--- config.mk ---
export PLATFORM = asap7
export DESIGN_NAME = rx_frame_drain_ctrl
export DESIGN_NICKNAME = d
export VERILOG_FILES = /design/src/rtl/rx_frame_drain_ctrl.sv
export SDC_FILE = /design/constraint.sdc
export NUM_CORES = 1
export LEC_CHECK = 0
export ABC_AREA = 1
export ABC_CLOCK_PERIOD_IN_PS = 1820
export CAP_MARGIN = 0
export CORE_MARGIN = 1.2
export CORE_UTILIZATION = 65
export CORNER = BC
export DETAILED_ROUTE_END_ITERATION = 6
export DONT_BUFFER_PORTS = 1
export PLACE_DENSITY = 0.93
export SETUP_SLACK_MARGIN = 20.0
export SYNTH_ARGS = -nofsm -noshare
export SYNTH_HDL_FRONTEND = slang
export SYNTH_SLANG_ARGS = --single-unit
export TNS_END_PERCENT = 20
--- constraint.sdc ---
# times in ps, capacitances in fF
create_clock -name clk -period 1820 [get_ports clk]
set_clock_uncertainty 15 [all_clocks]
set_input_delay 91 -clock clk [delete_from_list [all_inputs] [get_ports clk]]
set_output_delay 91 -clock clk [all_outputs]
set_load 0.5 [all_outputs]
--- src/rtl/rx_frame_drain_ctrl.sv ---
// Read-side drain controller for the RX frame ring: parses frame headers, streams
// frame data on an AXI-Stream master and hands freed ring space back to the writer.
module rx_frame_drain_ctrl #(
   parameter int AW          = 15,
   parameter int HOLD_CYCLES = 4
) (
   input  logic          clk,
   input  logic          reset,
   input  logic          enable,
   input  logic [AW-1:0] commited_wr_address,
   output logic          rd_en,
   output logic [AW-1:0] rd_addr,
   input  logic [63:0]   rd_data,
   output logic [63:0]   m_axis_tdata,
   output logic [7:0]    m_axis_tkeep,
   output logic [15:0]   m_axis_tuser,
   output logic          m_axis_tvalid,
   output logic          m_axis_tlast,
   input  logic          m_axis_tready,
   output logic [AW-1:0] commited_rd_address,
   output logic          rd_addr_updated,
   output logic [31:0]   frames_sent,
   output logic [31:0]   zero_len_frames
);

   localparam int HCW = (HOLD_CYCLES > 1) ? $clog2(HOLD_CYCLES) : 1;

   typedef enum logic [2:0] {
      S_IDLE,
      S_HDR_RD,
      S_HDR,
      S_STREAM,
      S_COMMIT,
      S_HOLD
   } state_t;

   state_t          state_q, state_d;
   logic [AW-1:0]   rd_ptr, data_ptr, next_ptr;
   logic [13:0]     words_left;
   logic [7:0]      last_keep;
   logic [HCW-1:0]  hold_cnt;

   // Read pipeline: data_rd_q marks a data read on the bus this cycle,
   // d_valid marks its word present on rd_data the following cycle.
   logic            data_rd_q, rd_last_q;
   logic            d_valid, d_last;

   // Two-entry FIFO sitting behind the registered AXI-S output beat.
   logic [63:0]     q_data [2];
   logic [7:0]      q_keep [2];
   logic            q_last [2];
   logic            q_head;
   logic [1:0]      q_cnt;

   logic            start_hdr, issue_rd, issue_last, frame_done;
   logic            can_start, pop, load_out, fifo_pop, push_q, room, q_tail;
   logic [2:0]      pending;
   logic [AW-1:0]   ptr_inc, issue_addr;
   logic [15:0]     hdr_len;
   logic [2:0]      hdr_rem;
   logic [13:0]     hdr_words;
   logic [7:0]      hdr_keep, d_keep;
   logic            unused_hdr_bits;

   assign hdr_len         = rd_data[47:32];
   assign hdr_rem         = hdr_len[2:0];
   assign hdr_words       = 14'(({1'b0, hdr_len} + 17'd7) >> 3);
   assign hdr_keep        = (hdr_rem == 3'd0) ? 8'hFF : (8'hFF >> (4'd8 - {1'b0, hdr_rem}));
   assign unused_hdr_bits = ^rd_data[31:0];

   assign ptr_inc    = rd_ptr + AW'(1);
   assign issue_addr = (state_q == S_HDR) ? ptr_inc : data_ptr;
   assign can_start  = enable && (rd_ptr != commited_wr_address);

   assign pop      = m_axis_tvalid && m_axis_tready;
   assign load_out = !m_axis_tvalid || pop;
   assign fifo_pop = load_out && (q_cnt != 2'd0);
   assign push_q   = d_valid && !(load_out && (q_cnt == 2'd0));
   assign q_tail   = q_head ^ q_cnt[0];
   assign d_keep   = d_last ? last_keep : 8'hFF;

   // Every word already owned (output beat, FIFO, arriving, on the bus) must fit
   // in three slots; this cycle's pop frees one, which keeps beats back-to-back.
   assign pending = 3'(m_axis_tvalid) + 3'(q_cnt) + 3'(d_valid) + 3'(data_rd_q);
   assign room    = (pending - 3'(pop)) < 3'd3;

   always_ff @(posedge clk or posedge reset) begin
      if (reset) begin
         state_q <= S_IDLE;
      end else begin
         state_q <= state_d;
      end
   end

   // NOTE: every output of this block gets a default first, so no path can infer a latch.
   always_comb begin
      state_d    = state_q;
      start_hdr  = 1'b0;
      issue_rd   = 1'b0;
      issue_last = 1'b0;
      frame_done = 1'b0;
      case (state_q)
         S_IDLE: begin
            if (can_start) begin
               start_hdr = 1'b1;
               state_d   = S_HDR_RD;
            end
         end
         S_HDR_RD: state_d = S_HDR;
         S_HDR: begin
            if (hdr_len == 16'd0) begin
               state_d = S_COMMIT;
            end else begin
               issue_rd   = 1'b1;
               issue_last = (hdr_words == 14'd1);
               state_d    = S_STREAM;
            end
         end
         S_STREAM: begin
            if ((words_left != 14'd0) && room) begin
               issue_rd   = 1'b1;
               issue_last = (words_left == 14'd1);
            end
            if (pop && m_axis_tlast) begin
               frame_done = 1'b1;
               state_d    = S_COMMIT;
            end
         end
         S_COMMIT: state_d = S_HOLD;
         S_HOLD: begin
            // The last hold cycle doubles as IDLE so the next header read follows at once.
            if (hold_cnt == '0) begin
               if (can_start) begin
                  start_hdr = 1'b1;
                  state_d   = S_HDR_RD;
               end else begin
                  state_d = S_IDLE;
               end
            end
         end
         default: state_d = S_IDLE;
      endcase
   end

   // NOTE: sequential state uses non-blocking assignments so all registers update together.
   always_ff @(posedge clk or posedge reset) begin
      if (reset) begin
         rd_en               <= 1'b0;
         rd_addr             <= '0;
         data_rd_q           <= 1'b0;
         rd_last_q           <= 1'b0;
         rd_ptr              <= '0;
         data_ptr            <= '0;
         next_ptr            <= '0;
         words_left          <= '0;
         last_keep           <= 8'hFF;
         m_axis_tuser        <= '0;
         commited_rd_address <= '0;
         rd_addr_updated     <= 1'b0;
         hold_cnt            <= '0;
         frames_sent         <= '0;
         zero_len_frames     <= '0;
      end else begin
         rd_en     <= start_hdr || issue_rd;
         data_rd_q <= issue_rd;
         rd_last_q <= issue_last;
         if (start_hdr) begin
            rd_addr <= rd_ptr;
         end else if (issue_rd) begin
            rd_addr <= issue_addr;
         end

         if (state_q == S_HDR) begin
            m_axis_tuser <= rd_data[63:48];
            last_keep    <= hdr_keep;
            if (hdr_len == 16'd0) begin
               zero_len_frames <= zero_len_frames + 32'd1;
               next_ptr        <= ptr_inc;
            end else begin
               data_ptr   <= ptr_inc + AW'(1);
               words_left <= hdr_words - 14'd1;
            end
         end else if (issue_rd) begin
            data_ptr   <= data_ptr + AW'(1);
            words_left <= words_left - 14'd1;
         end

         if (frame_done) begin
            frames_sent <= frames_sent + 32'd1;
            next_ptr    <= data_ptr;
         end

         if (state_q == S_COMMIT) begin
            commited_rd_address <= next_ptr;
            rd_ptr              <= next_ptr;
            rd_addr_updated     <= 1'b1;
            hold_cnt            <= HCW'(HOLD_CYCLES - 1);
         end else if (state_q == S_HOLD) begin
            if (hold_cnt == '0) begin
               rd_addr_updated <= 1'b0;
            end else begin
               hold_cnt <= hold_cnt - HCW'(1);
            end
         end
      end
   end

   always_ff @(posedge clk or posedge reset) begin
      if (reset) begin
         m_axis_tvalid <= 1'b0;
         m_axis_tlast  <= 1'b0;
         m_axis_tdata  <= '0;
         m_axis_tkeep  <= '0;
         d_valid       <= 1'b0;
         d_last        <= 1'b0;
         q_head        <= 1'b0;
         q_cnt         <= '0;
      end else begin
         d_valid <= data_rd_q;
         d_last  <= rd_last_q;
         if (load_out) begin
            if (q_cnt != 2'd0) begin
               m_axis_tdata  <= q_data[q_head];
               m_axis_tkeep  <= q_keep[q_head];
               m_axis_tlast  <= q_last[q_head];
               m_axis_tvalid <= 1'b1;
            end else if (d_valid) begin
               m_axis_tdata  <= rd_data;
               m_axis_tkeep  <= d_keep;
               m_axis_tlast  <= d_last;
               m_axis_tvalid <= 1'b1;
            end else begin
               m_axis_tvalid <= 1'b0;
               m_axis_tlast  <= 1'b0;
            end
         end
         q_head <= q_head ^ fifo_pop;
         q_cnt  <= q_cnt + 2'(push_q) - 2'(fifo_pop);
      end
   end

   // NOTE: FIFO storage has no reset; q_cnt qualifies every entry, so its contents never leak.
   always_ff @(posedge clk) begin
      if (push_q) begin
         q_data[q_tail] <= rd_data;
         q_keep[q_tail] <= d_keep;
         q_last[q_tail] <= d_last;
      end
   end

endmodule

# == Word level (Yosys, flattened, before mapping) ==
# Memories as Yosys holds them, arrays and structs flattened.
# Index checks and enable logic that the tools add are counted.
# op_classes
addsub,16
n_lt_le_gt_ge,1
n_eq_ne,13
shifts,1
muxes,47
n_bitwise,2
n_reduce_logical,32
# ops
operator,count
$mux W15,9
$mux W64,2
$add A32 B1 Y32 const B,2
$add A15 B1 Y15 const B,3
$mux W14,3
$mux W8,4
$eq A14 B1 Y1 const B,2
$sub A14 B1 Y14 const B,2
$mux W1,18
$pmux W3 S6,1
$add A16 B3 Y17 const B,1
$logic_not A16 Y1,1
$reduce_bool A2 Y1,8
$ne A15 B15 Y1,1
$reduce_bool A14 Y1,1
$mux W3,4
$reduce_and A2 Y1,6
$ne A2 B2 Y1 const B,4
$shr A8 B4 Y8 const A,1
$logic_and A1 B1 Y1,7
$add A3 B1 Y3,2
$eq A3 B2 Y1 const B,2
$eq A3 B3 Y1 const B,2
$logic_not A3 Y1,2
16 further kinds,24
# word_totals
reg_bits,250
ram_bits,146
inputBits,83
output_inout_bits,186
word_cells,138
memories,3
# memory_table
name,depth,width,rd,rd_ports_with_merged_regs,write_ports,line,text
q_data,2,64,1,0,1,49,logic [63:0] q_data [2];
q_keep,2,8,1,0,1,50,logic [7:0] q_keep [2];
q_last,2,1,1,0,1,51,logic q_last [2];

# == Longest topological paths before layout ==
# Gate-level depths: netlist (run 1).
# logic_depth
depth_word,10
ltp_mapped,14
ltp_nobuf,13

# == Least setup slack after synthesis (run 1) ==
# No wires, ideal clock.
# synth_path
path_type,input to register
startpoint,in m_axis_tready
endpoint,reg data_ptr[1]
setup_time_ps,14.7
t_arrival_ps,301.4
t_required_ps,1790.3
setup_slack_ps,1488.9
path_stages,14
n_path_buf,2
path_cell_list,INVx2 -> NOR2x2 -> XOR2x2 -> FAx1 -> INVx1 -> AOI22x1 -> NOR2x1 -> AO21x2 -> NAND2x1 -> OAI21x1 -> BUFx6f -> BUFx6f -> NOR2x1 -> AO21x1
# synth_via
elab_chain_cells,8
# synth_rtl
element,line,text
"start, declared",19,"input logic m_axis_tready,"
$logic_and A1 B1 Y1,75,assign pop = m_axis_tvalid && m_axis_tready;
$sub A3 B1 Y3,85,assign room = (pending - 3'(pop)) < 3'd3;
$lt A3 B2 Y1,85,
$logic_and A1 B1 Y1,120,if ((words_left != 14'd0) && room) begin
$mux W1,120,
$pmux W1 S2,102,case (state_q)
$reduce_bool A2 Y1 (no source line),--,
$reduce_and A2 Y1 (no source line),--,
"end signal, assigned",180,data_ptr <= ptr_inc + AW'(1);
"end signal, assigned",184,data_ptr <= data_ptr + AW'(1);
"end, declared",38,"logic [AW-1:0] rd_ptr, data_ptr, next_ptr;"
# No other way between the ends.
# A chain may end at the register's enable or synchronous reset.

# == Worst setup path in the final report (run 1) ==
# layout_path
startpoint,reg q_cnt[0]
endpoint,reg m_axis_tdata[29]
# layout_via
elab_chain_cells,3
elab_cells_between_ends,4
cone_classes,mux: 1; reduce/logical: 3
# layout_rtl
element,line,text
"start, declared",53,logic [1:0] q_cnt;
"start signal, assigned",238,q_cnt <= q_cnt + 2'(push_q) - 2'(fifo_pop);
$reduce_bool A2 Y1 (*),222,if (q_cnt != 2'd0) begin
$reduce_bool A2 Y1 (no source line),--,
$reduce_and A2 Y1 (no source line),--,
"end signal, assigned",223,m_axis_tdata <= q_data[q_head];
"end signal, assigned",228,m_axis_tdata <= rd_data;
"end, declared",14,"output logic [63:0] m_axis_tdata,"
# Every way passes the cells marked *; elsewhere a longest branch is shown, timed or not.

==> impl_metrics.csv, run 1 <==
group,metric,value,unit
placed_design,placed_area,313,um2
timing,hold_viol_final,0,
finish,final_cell_mix,"335 x INVx1, 307 x AO21x1, 287 x NOR2x1, 249 x DFFASRHQNx1, 249 x TIEHIx1",
power,power_frac_clock,0.141,
cts,cts_max_level,1,
routing,drtIter0Drc,538,
cts,clockBufferDepth,3,
critical_path,cp-start-kind,"register",
timing,slew_headroom,0.139,
finish,layout.nets,2491,
critical_path,crit_path_end_kind,"register",
die,io_pins,269,
grt,grt_pass1_wl,9880,um
yosys,synth_cells,2246,
power,switching_power,0.664,mW
grt,grt_max_degree,133,
routing,route.m3.wl,3180,um
die,start_util,0.664,
yosys,synthArstFlopShare,0.630,
power,pwr-share-seq,0.356,
cts,clk_pin_slew_worst_paths,18,ps
power,p_int,1.04,mW
cts,cts_tree,"done",
yosys,synth.largest_area_cell,"DFFASRHQNx1",
cts,holdBufCountCts,0,
yosys,yosysWarnings,1,
cts,postCtsSetupRepairBufs,0,
cts,clockRootBuffer,"BUFx8",
yosys,synth_cell_type_count,46,
routing,ant_nets,0,
grt,grtUsageTotal,0.127,
cts,clock_latency,71,ps
die,dieArea,580,um2
timing,max_freq,1490,MHz
yosys,synth_top_cell_area_share,0.309,
critical_path,crit_fanout,81,
cts,cts.repair.resized,0,
yosys,ys_seq_area_frac,0.448,
yosys,synth-main-ff-cell,"DFFASRHQNx1",
routing,wl_per_cell,2.44,um
timing,finalSetupViolCount,0,
power,vdd_ir_drop_max,2630,uV
power,p_per_area,5280,nW/um2
yosys,synth_area_leaders,"DFFASRHQNx1 31%, DFFHQNx1 14%, AO21x1 8.8%, NOR2x1 8.3%, INVx1 4.8%",
finish,fin_area,322,um2
routing,via_per_inst,7.71,
timing,slew_violations,0,
routing,drt-m2-wl,1940,um
power,leakage,162,nW
finish,mostFrequentLayoutCell,"INVx1",
die,rows,79,
grt,first_global_vias,18645,
timing,period_needed,671,ps
die,die_w,24.1,um
die,design.core.area,461,um2
timing,fin_crit_sh,0.369,
placed_design,place.gp.congestion,0.574,
cts,numCtsBuffers,21,
die,die_y,24.1,um
yosys,syn-cell-area,306,um2
critical_path,cp_data_arrival_time,707,ps
grt,grt_overflow,0,
routing,drc,0,
yosys,synth_area_per_cell,0.136,um2
routing,dr.pass1.iters,4,
job,drv_cap,0,
power,p_comb_frac,0.503,
timing,setup-tns-final,0,ps
placed_design,dp_cells,2541,
finish,num_antenna_cells,0,
routing,m4_length,941,um
finish,drive_gt1_frac,0.162,
yosys,ys_ff_latch,395,
run_status,status,"complete, no violations",
routing,totalWireLength,6290,um
placed_design,dp_hpwl,4430,um
critical_path,r2r_slack,1149,ps
timing,rsz0062_at_grt,"no",
finish,fill_cells,2009,
finish,fin_cells,2579,
placed_design,port_buffers,0,
critical_path,worstSetupPathType,"register to register",
min_path,hold_class,"input port to register",
cts,cts.sinks,395,
power,swShare,0.391,
finish,area_growth,5.36,%
routing,dr_total_vias,19884,
critical_path,crit_required,1856,ps
timing,tightest_slew,276,ps
power groups by stage:
stage               clock network (mW)  registers (mW)  logic [mW]
floorplan                            0           0.599       0.777
global placement                     0           0.610       0.827
detailed placement                   0           0.613       0.842
CTS                              0.240           0.605       0.845
global route                     0.248           0.611       0.894
finish                           0.239           0.606       0.855
synthesized netlist by cell type, types with 16 or more instances:
| master | n |
|---|---|
| AND2x2 | 56 |
| DFFASRHQNx1 | 249 |
| AOI21x1 | 48 |
| BUFx2 | 100 |
| OAI21x1 | 75 |
| NAND2x1 | 105 |
| XOR2x2 | 90 |
| NAND2x2 | 16 |
| NOR2x2 | 18 |
| INVx1 | 339 |
| AO21x1 | 307 |
| OAI22x1 | 39 |
| AND3x1 | 78 |
| OA211x2 | 18 |
| OA21x2 | 97 |
| AO22x1 | 32 |
| DFFHQNx1 | 146 |
| NOR2x1 | 290 |
cell type report:
| type | instances | area [um2] | area share |
|---|---|---|---|
| Tie cell | 249 | 10.9 | 0.0338 |
| Multi-Input combinational cell | 1377 | 144 | 0.446 |
| Sequential cell | 395 | 137 | 0.425 |
| Tap cell | 158 | 4.61 | 0.0143 |
| Inverter | 354 | 15.8 | 0.0490 |
| Clock inverter | 10 | 1.40 | 0.00434 |
| Timing Repair Buffer | 9 | 1.20 | 0.00371 |
| Clock buffer | 27 | 7.52 | 0.0234 |
metrics by stage:
stage | power (mW) | utilization | worst slack, ps | hold WS [ps]
floorplan | 1.38 | - | 1064 | 15.8
finish | 1.70 | 0.699 | 1149 | 4.08
detailed placement | 1.46 | 0.679 | 1187 | 17.9
global placement | 1.44 | 0.679 | 1193 | 16.8
global route | 1.75 | 0.699 | 1138 | 1.92
CTS | 1.69 | 0.699 | 1184 | 1.92
metal layers:
metal  global-route usage  vias to the layer above  part of all wire
M4                 0.0492                      183              0.15
M7                      0                        -                 0
M1                      -                     7294                 -
M6                      0                        0                 0
M2                  0.277                    10839              0.31
M5                 0.0280                        0             0.038
M3                  0.268                     1568              0.50
critical path, cell delays in order, from the launching register on:
cell,delay (ps)
DFFASRHQNx1,75
AND2x2,72
NOR2x1,109
NOR2x2,126
INVx2,152
OA21x2,33
AO22x1,16
flip-flops by register name, summed over array words and instances, names as in the netlist, 2 cells and up:
name,count
rd_addr,15
last_keep,7
m_axis_tdata,64
state_q,3
frames_sent,32
q_cnt,2
data_ptr,15
words_left,14
m_axis_tuser,16
next_ptr,15
q_last,2
zero_len_frames,32
rd_ptr,15
q_data,128
q_keep,16
m_axis_tkeep,8
hold_cnt,2
kinds of logic after synthesis:
kind of cell | Yosys count | synth area share
other | 1 | 0.000143
adder cells (fa/ha/maj) | 2 | 0.00110
XOR/XNOR | 104 | 0.0548
AND/OR/NAND/NOR | 629 | 0.195
flip-flops | 395 | 0.448
buffers and inverters | 473 | 0.0822
AO/OA/AOI/OAI | 642 | 0.219
final timing paths:
kind / to / start / cells past startpoint
worst max register to register: m_axis_tdata[29] / q_cnt[0] / 6
min in group asynchronous: m_axis_tdata[39] / reset / 1
worst min-delay path: q_data[0][52] / rd_data[52] / 1
worst min register to register: d_last / rd_last_q / 1
max in group asynchronous: data_ptr[2] / reset / 4
worst max-delay path: m_axis_tdata[29] / q_cnt[0] / 6
Power figures use the tool's default switching activity.
==> run 2, diff against run 1 <==
ABC_AREA = 0   (was 1)
ABC_CLOCK_PERIOD_IN_PS = 540   (was 1820)
CORE_UTILIZATION = 58   (was 65)
PLACE_DENSITY = 0.88   (was 0.93)
clock period = 540 ps   (was 1820 ps; I/O delays follow)
==> run 2 against run 1 <==
Compared with the run above:
- fmax grew 62%
- first-iteration DRC count increased by 33%
- sequential power increased to 3.6 times the previous value
- area after synthesis decreased by 4.3%
- critical path depth rose by 7
- setup slack worse by 1000 ps
- synthesized cell count fell by 6.5%
- register-to-register slack worse by 1000 ps
- clock-buffer cell count rose by 2
- combinational power rose to 3.7 times the previous value
- global-route usage is 1.5 points higher
- core utilization shrank 1.1 points
- largest power group unchanged
==> impl_metrics.csv, run 2 <==
group,metric,value,unit
run_status,status,"complete, no violations",
critical_path,worstSetupPathType,"register to register",
power,switching_power,2.33,mW
routing,ant_nets,0,
critical_path,crit_start,"m_axis_tvalid",
routing,m4_length,1140,um
yosys,synth_area_per_cell,0.139,um2
critical_path,crit_required,579,ps
critical_path,cp_data_arrival_time,453,ps
timing,max_freq,2410,MHz
critical_path,cp.depth,13,
timing,fin_crit_sh,0.768,
finish,fin_cells,2866,
job,drv_cap,0,
finish,largest_reg_flops,128,
yosys,syn-cell-area,293,um2
routing,wl_per_cell,2.63,um
timing,rsz0062_at_grt,"no",
grt,grt_overflow,0,
grt,grtUsageTotal,0.142,
timing,finalSetupViolCount,0,
yosys,yosysWarnings,1,
critical_path,crit_path_end_kind,"register",
die,dieArea,618,um2
timing,hold_viol_final,0,
placed_design,port_buffers,0,
routing,drtIter0Drc,716,
critical_path,r2r_slack,125,ps
placed_design,place.gp.congestion,0.596,
power,p_int,3.83,mW
power,power_frac_clock,0.133,
cts,clockBufferDepth,3,
timing,tightest_slew,236,ps
yosys,ys_ff_latch,395,
finish,final_cell_mix,"450 x BUFx2, 290 x INVx1, 249 x DFFASRHQNx1, 249 x TIEHIx1, 233 x AO21x1",
yosys,synthArstFlopShare,0.630,
power,p_per_area,18000,nW/um2
grt,grt_max_degree,94,
cts,numCtsBuffers,21,
yosys,yosys.cell_count.top_type,"INVx1",
yosys,ys_seq_area_frac,0.468,
critical_path,critPathBufInv,3,
critical_path,regToRegEndpoint,"data_ptr[12]",
cts,clock_latency,73,ps
critical_path,slowest_delay,58,ps
yosys,synth_area_leaders,"DFFASRHQNx1 32%, DFFHQNx1 15%, AO21x1 7.0%, XNOR2x2 5.4%, INVx1 4.3%",
die,start_util,0.590,
grt,grt_pass1_wl,11400,um
yosys,synth-main-ff-cell,"DFFASRHQNx1",
grt,first_global_vias,20816,
timing,slew_violations,0,
critical_path,crit_slowest_cell,"OA211x2",
power,vdd_ir_drop_max,8140,uV
critical_path,cp-start-kind,"register",
routing,dr.pass1.iters,4,
yosys,synth_top_cell_area_share,0.322,
power,swShare,0.378,
cts,clockRootBuffer,"BUFx8",
finish,mostFrequentLayoutCell,"BUFx2",
critical_path,path_cells,"INVx1 -> AND2x2 -> XNOR2x2 -> FAx1 -> AND4x1 -> AND3x1 -> OR4x1 -> NOR2x1 -> NOR2x1 -> INVx1 -> BUFx3 -> OA211x2 -> AOI211x1",
placed_design,dp_cells,2379,
die,die_w,24.9,um
power,p_comb_frac,0.514,
routing,drc,0,
cts,clk_pin_slew_worst_paths,16,ps
die,rows,82,
placed_design,dp_hpwl,4340,um
min_path,hold_class,"input port to register",
power,pwr-share-seq,0.353,
min_path,whs_path_depth,4,
routing,route.m3.wl,3810,um
cts,cts_max_level,1,
critical_path,crit_fanout,49,
finish,drive_gt1_frac,0.345,
critical_path,reg2reg_depth,13,
die,design.core.area,496,um2
cts,cts.sinks,395,
routing,totalWireLength,7540,um
cts,cts_tree,"done",
finish,num_antenna_cells,0,
finish,top_regs,"q_data (128), m_axis_tdata (64)",
routing,dr_total_vias,22746,
routing,drt-m2-wl,2240,um
finish,largest_register,"q_data",
timing,period_needed,415,ps
critical_path,reg2reg_from,"m_axis_tvalid",
die,die_y,24.9,um
finish,area_growth,16.6,%
critical_path,endpoint,"data_ptr[12]",
routing,via_per_inst,7.94,
yosys,synth_cells,2099,
die,io_pins,269,
yosys,synth.largest_area_cell,"DFFASRHQNx1",
timing,setup-tns-final,0,ps
yosys,synthTopCellsByCount,"291 x INVx1, 249 x DFFASRHQNx1, 235 x AO21x1",
yosys,synth_cell_type_count,41,
timing,slew_headroom,0.263,
finish,layout.nets,2771,
critical_path,crit_family,"simple AND/OR/NAND/NOR gates",
power,leakage,180,nW
[run 2: kinds of logic (layout without fill, tap and decap cells)]
logic type / Yosys count / count (layout) / share of synthesized area
AOI/OAI and AO/OA: 575 / 575 / 0.211
xor gates and xnor gates: 108 / 108 / 0.0592
adders and majority gates: 1 / 1 / 0.000697
buffers and inverters: 441 / 796 / 0.0815
DFF: 395 / 395 / 0.468
other: 1 / 249 / 0.000149
and+or+nand+nor: 578 / 578 / 0.179
[run 2: through the flow]
stage                     area [um2]  power (mW)  hold WS [ps]  utilization  worst slack [ps]
after floorplan                  304        4.70          15.6            -               169
after global placement           299        4.88          14.8        0.603               150
after detailed placement         299        4.94          15.3        0.603               143
after CTS                        341        6.04         0.104        0.687               138
after global routing             341        6.31        -0.302        0.688               117
final                            341        6.16          1.88        0.688               125
[run 2: routing by layer]
metal	GRT usage	up-vias	part of all wire
M7	0	-	0
M6	0	0	0
M5	0.0380	4	0.048
M4	0.0410	332	0.15
M3	0.304	2379	0.51
M2	0.312	12111	0.30
M1	-	7920	-
[run 2: tightest hold or removal path, delay by kind of cell]
kind,cells,cell delay [ps]
xor+xnor,1,19
compound gates,1,15
simple gates,2,39
[run 2: repair_timing]
| action | 4_1_cts | 5_1_grt |
|---|---|---|
| endpoints found under the hold margin | 344 | 5 |
| hold buffers | 445 | 4 |
| endpoints found under the setup margin | 0 | 0 |
| setup buffers | 0 | 0 |
[run 2: worst min path at each step]
stage                     slack, ps             to   startpoint
final                             2      rd_last_q  rd_data[38]
after global routing           -0.3  q_data[0][13]  rd_data[13]
after CTS                       0.1  q_data[0][13]  rd_data[13]
after detailed placement         15   last_keep[4]  rd_data[34]
after global placement           15   last_keep[4]  rd_data[34]
after floorplan                  16  q_data[0][56]  rd_data[56]
[run 2: cell type report]
class	count	area (um2)
Clock buffer	29	7.81
Clock inverter	9	1.28
Fill cell	2080	155
Inverter	291	12.8
Multi-Input combinational cell	1262	132
Sequential cell	395	137
Tap cell	164	4.78
Tie cell	249	10.9
Timing Repair Buffer	467	34.9
[run 2: power groups by stage]
stage	Combinational [mW]	Clock (mW)	Sequential (mW)
2_1_floorplan	2.59	0	2.11
3_3_place_gp	2.70	0	2.18
3_5_place_dp	2.75	0	2.19
4_1_cts	3.06	0.821	2.16
5_1_grt	3.26	0.854	2.19
6_report	3.17	0.821	2.17
==> run 3, diff against run 2 <==
ABC_AREA = 1   (was 0)
ABC_CLOCK_PERIOD_IN_PS = 360   (was 540)
clock period = 360 ps   (was 540 ps; I/O delays follow)
==> run 3 against run 2 <==
Compared with the run above:
- core utilization is 0.64 points higher
- register-to-register slack worse by 93 ps
- setup slack worse by 93 ps
- clock-buffer cell count grew 1
- combinational power is 56% higher
- cell area increased by 5.6%
- flip-flop and latch count stayed put
- sequential power grew 42%
- first-iteration DRC count is 7.7% lower
- via count up 2.9%
- fmax is 27% higher
- clock power is 58% higher
- critical path type unchanged
==> impl_metrics.csv, run 3 (synthesis results as in run 1) <==
group,metric,value,unit
timing,rsz0062_at_grt,"no",
routing,via_per_inst,7.57,
timing,period_needed,328,ps
die,die_y,25.4,um
finish,largest_register,"q_data",
finish,largest_reg_flops,128,
cts,cts.sinks,395,
timing,tightest_slew,271,ps
grt,grt_max_degree,87,
finish,fin_area,361,um2
routing,drt-m2-wl,2260,um
run_status,status,"complete, no violations",
grt,first_global_vias,21740,
critical_path,crit_family,"compound AO/OA/AOI/OAI gates",
timing,fin_crit_sh,0.910,
power,leakage,185,nW
finish,num_antenna_cells,0,
grt,grt_overflow,0,
power,power.total,9.35,mW
critical_path,crit_slowest_cell,"DFFASRHQNx1",
timing,finalSetupViolCount,0,
finish,final_cell_mix,"476 x BUFx2, 335 x INVx1, 307 x AO21x1, 287 x NOR2x1",
routing,route.m3.wl,4060,um
grt,grtUsageTotal,0.141,
routing,totalWireLength,7730,um
critical_path,critPathBufInv,2,
finish,fill_cells,2071,
cts,clock_latency,74,ps
placed_design,place.gp.congestion,0.573,
timing,slew_headroom,0.153,
job,drv_cap,0,
cts,clockRootBuffer,"BUFx8",
cts,holdBufCountCts,476,
finish,drive_gt1_frac,0.306,
timing,holdWs,1.45,ps
die,start_util,0.589,
routing,dr.pass1.iters,4,
timing,max_freq,3050,MHz
cts,clk_pin_slew_worst_paths,18,ps
finish,area_growth,17.9,%
grt,grt_pass1_wl,11800,um
critical_path,path_cells,"NOR2x2 -> XOR2x2 -> FAx1 -> INVx1 -> AOI22x1 -> NOR2x1 -> AO21x2 -> NAND2x1 -> OAI21x1 -> NOR2x2 -> INVx3 -> OAI21x1",
finish,mostFrequentLayoutCell,"BUFx2",
die,io_pins,269,
power,vdd_ir_drop_max,10500,uV
routing,m4_length,1130,um
timing,worst_slack,32.4,ps
finish,final_core_util,0.694,
finish,top_regs,"q_data (128), m_axis_tdata (64)",
die,die_w,25.4,um
min_path,hold_class,"input port to register",
critical_path,crit_required,399,ps
timing,slew_violations,0,
routing,wl_per_cell,2.50,um
routing,drtIter0Drc,661,
placed_design,dp_hpwl,4570,um
cts,cts_max_level,1,
routing,top_layer_used,"M6",
critical_path,crit_path_end_kind,"register",
placed_design,dp_cells,2578,
die,rows,84,
routing,drc,0,
cts,postCtsSetupRepairBufs,0,
routing,dr_total_vias,23412,
finish,layout.nets,2994,
critical_path,cp-start-kind,"register",
finish,seq_area,137,um2
critical_path,slowest_delay,53,ps
finish,multi_input_area,144,um2
critical_path,cp_data_arrival_time,366,ps
placed_design,placed_area,316,um2
finish,fin_cells,3094,
die,design.core.area,519,um2
critical_path,crit_fanout,9,
placed_design,pre_cts_slack,42.1,ps
die,dieArea,643,um2
cts,cts_tree,"done",
placed_design,port_buffers,0,
timing,hold_viol_final,0,
cts,numCtsBuffers,22,
timing,setup-tns-final,0,ps
cts,clockBufferDepth,3,
critical_path,worstSetupPathType,"register to register",
routing,ant_nets,0,
power,p_per_area,25900,nW/um2
[run 3: layout make-up]
class	count	share of cell area
tie cells	249	0.0302
well taps	168	0.0136
inverters	354	0.0439
repair buffers	511	0.107
clock buffers	30	0.0228
clock inverters	10	0.00425
multi-input cells	1377	0.399
flip-flops and latches	395	0.380
[run 3: worst paths after layout]
path                               start                to  slack, ps  depth (start not counted)
setup / recovery           m_axis_tvalid       rd_addr[10]         32                         12
hold / removal               rd_data[37]     q_data[1][37]          1                          5
setup reg to reg           m_axis_tvalid       rd_addr[10]         32                         12
hold reg to reg                rd_last_q            d_last         17                          1
max in group asynchronous          reset   m_axis_tkeep[7]        214                          8
min in group asynchronous          reset  m_axis_tdata[45]          7                          7
[run 3: worst reg2reg max path: cells and delay by family, from the launching register on]
kind            cells  stage delay (ps)
fa+ha+maj           1               27
flops               1               53
xor+xnor            1               28
simple gates        4               74
buf+inv             2               39
compound gates      4               74
[run 3: where the power goes]
group	switching, mW	total [mW]	internal (mW)
sequential	0.499	3.09	2.59
combinational	2.61	4.96	2.36
clock	0.637	1.30	0.662
total	3.74	9.35	5.61
[run 3: metal layers]
layer	vias up	global-route usage
M1	8302	-
M2	12552	0.298
M3	2264	0.315
M4	290	0.0407
M5	4	0.0289
M6	0	0
M7	-	0
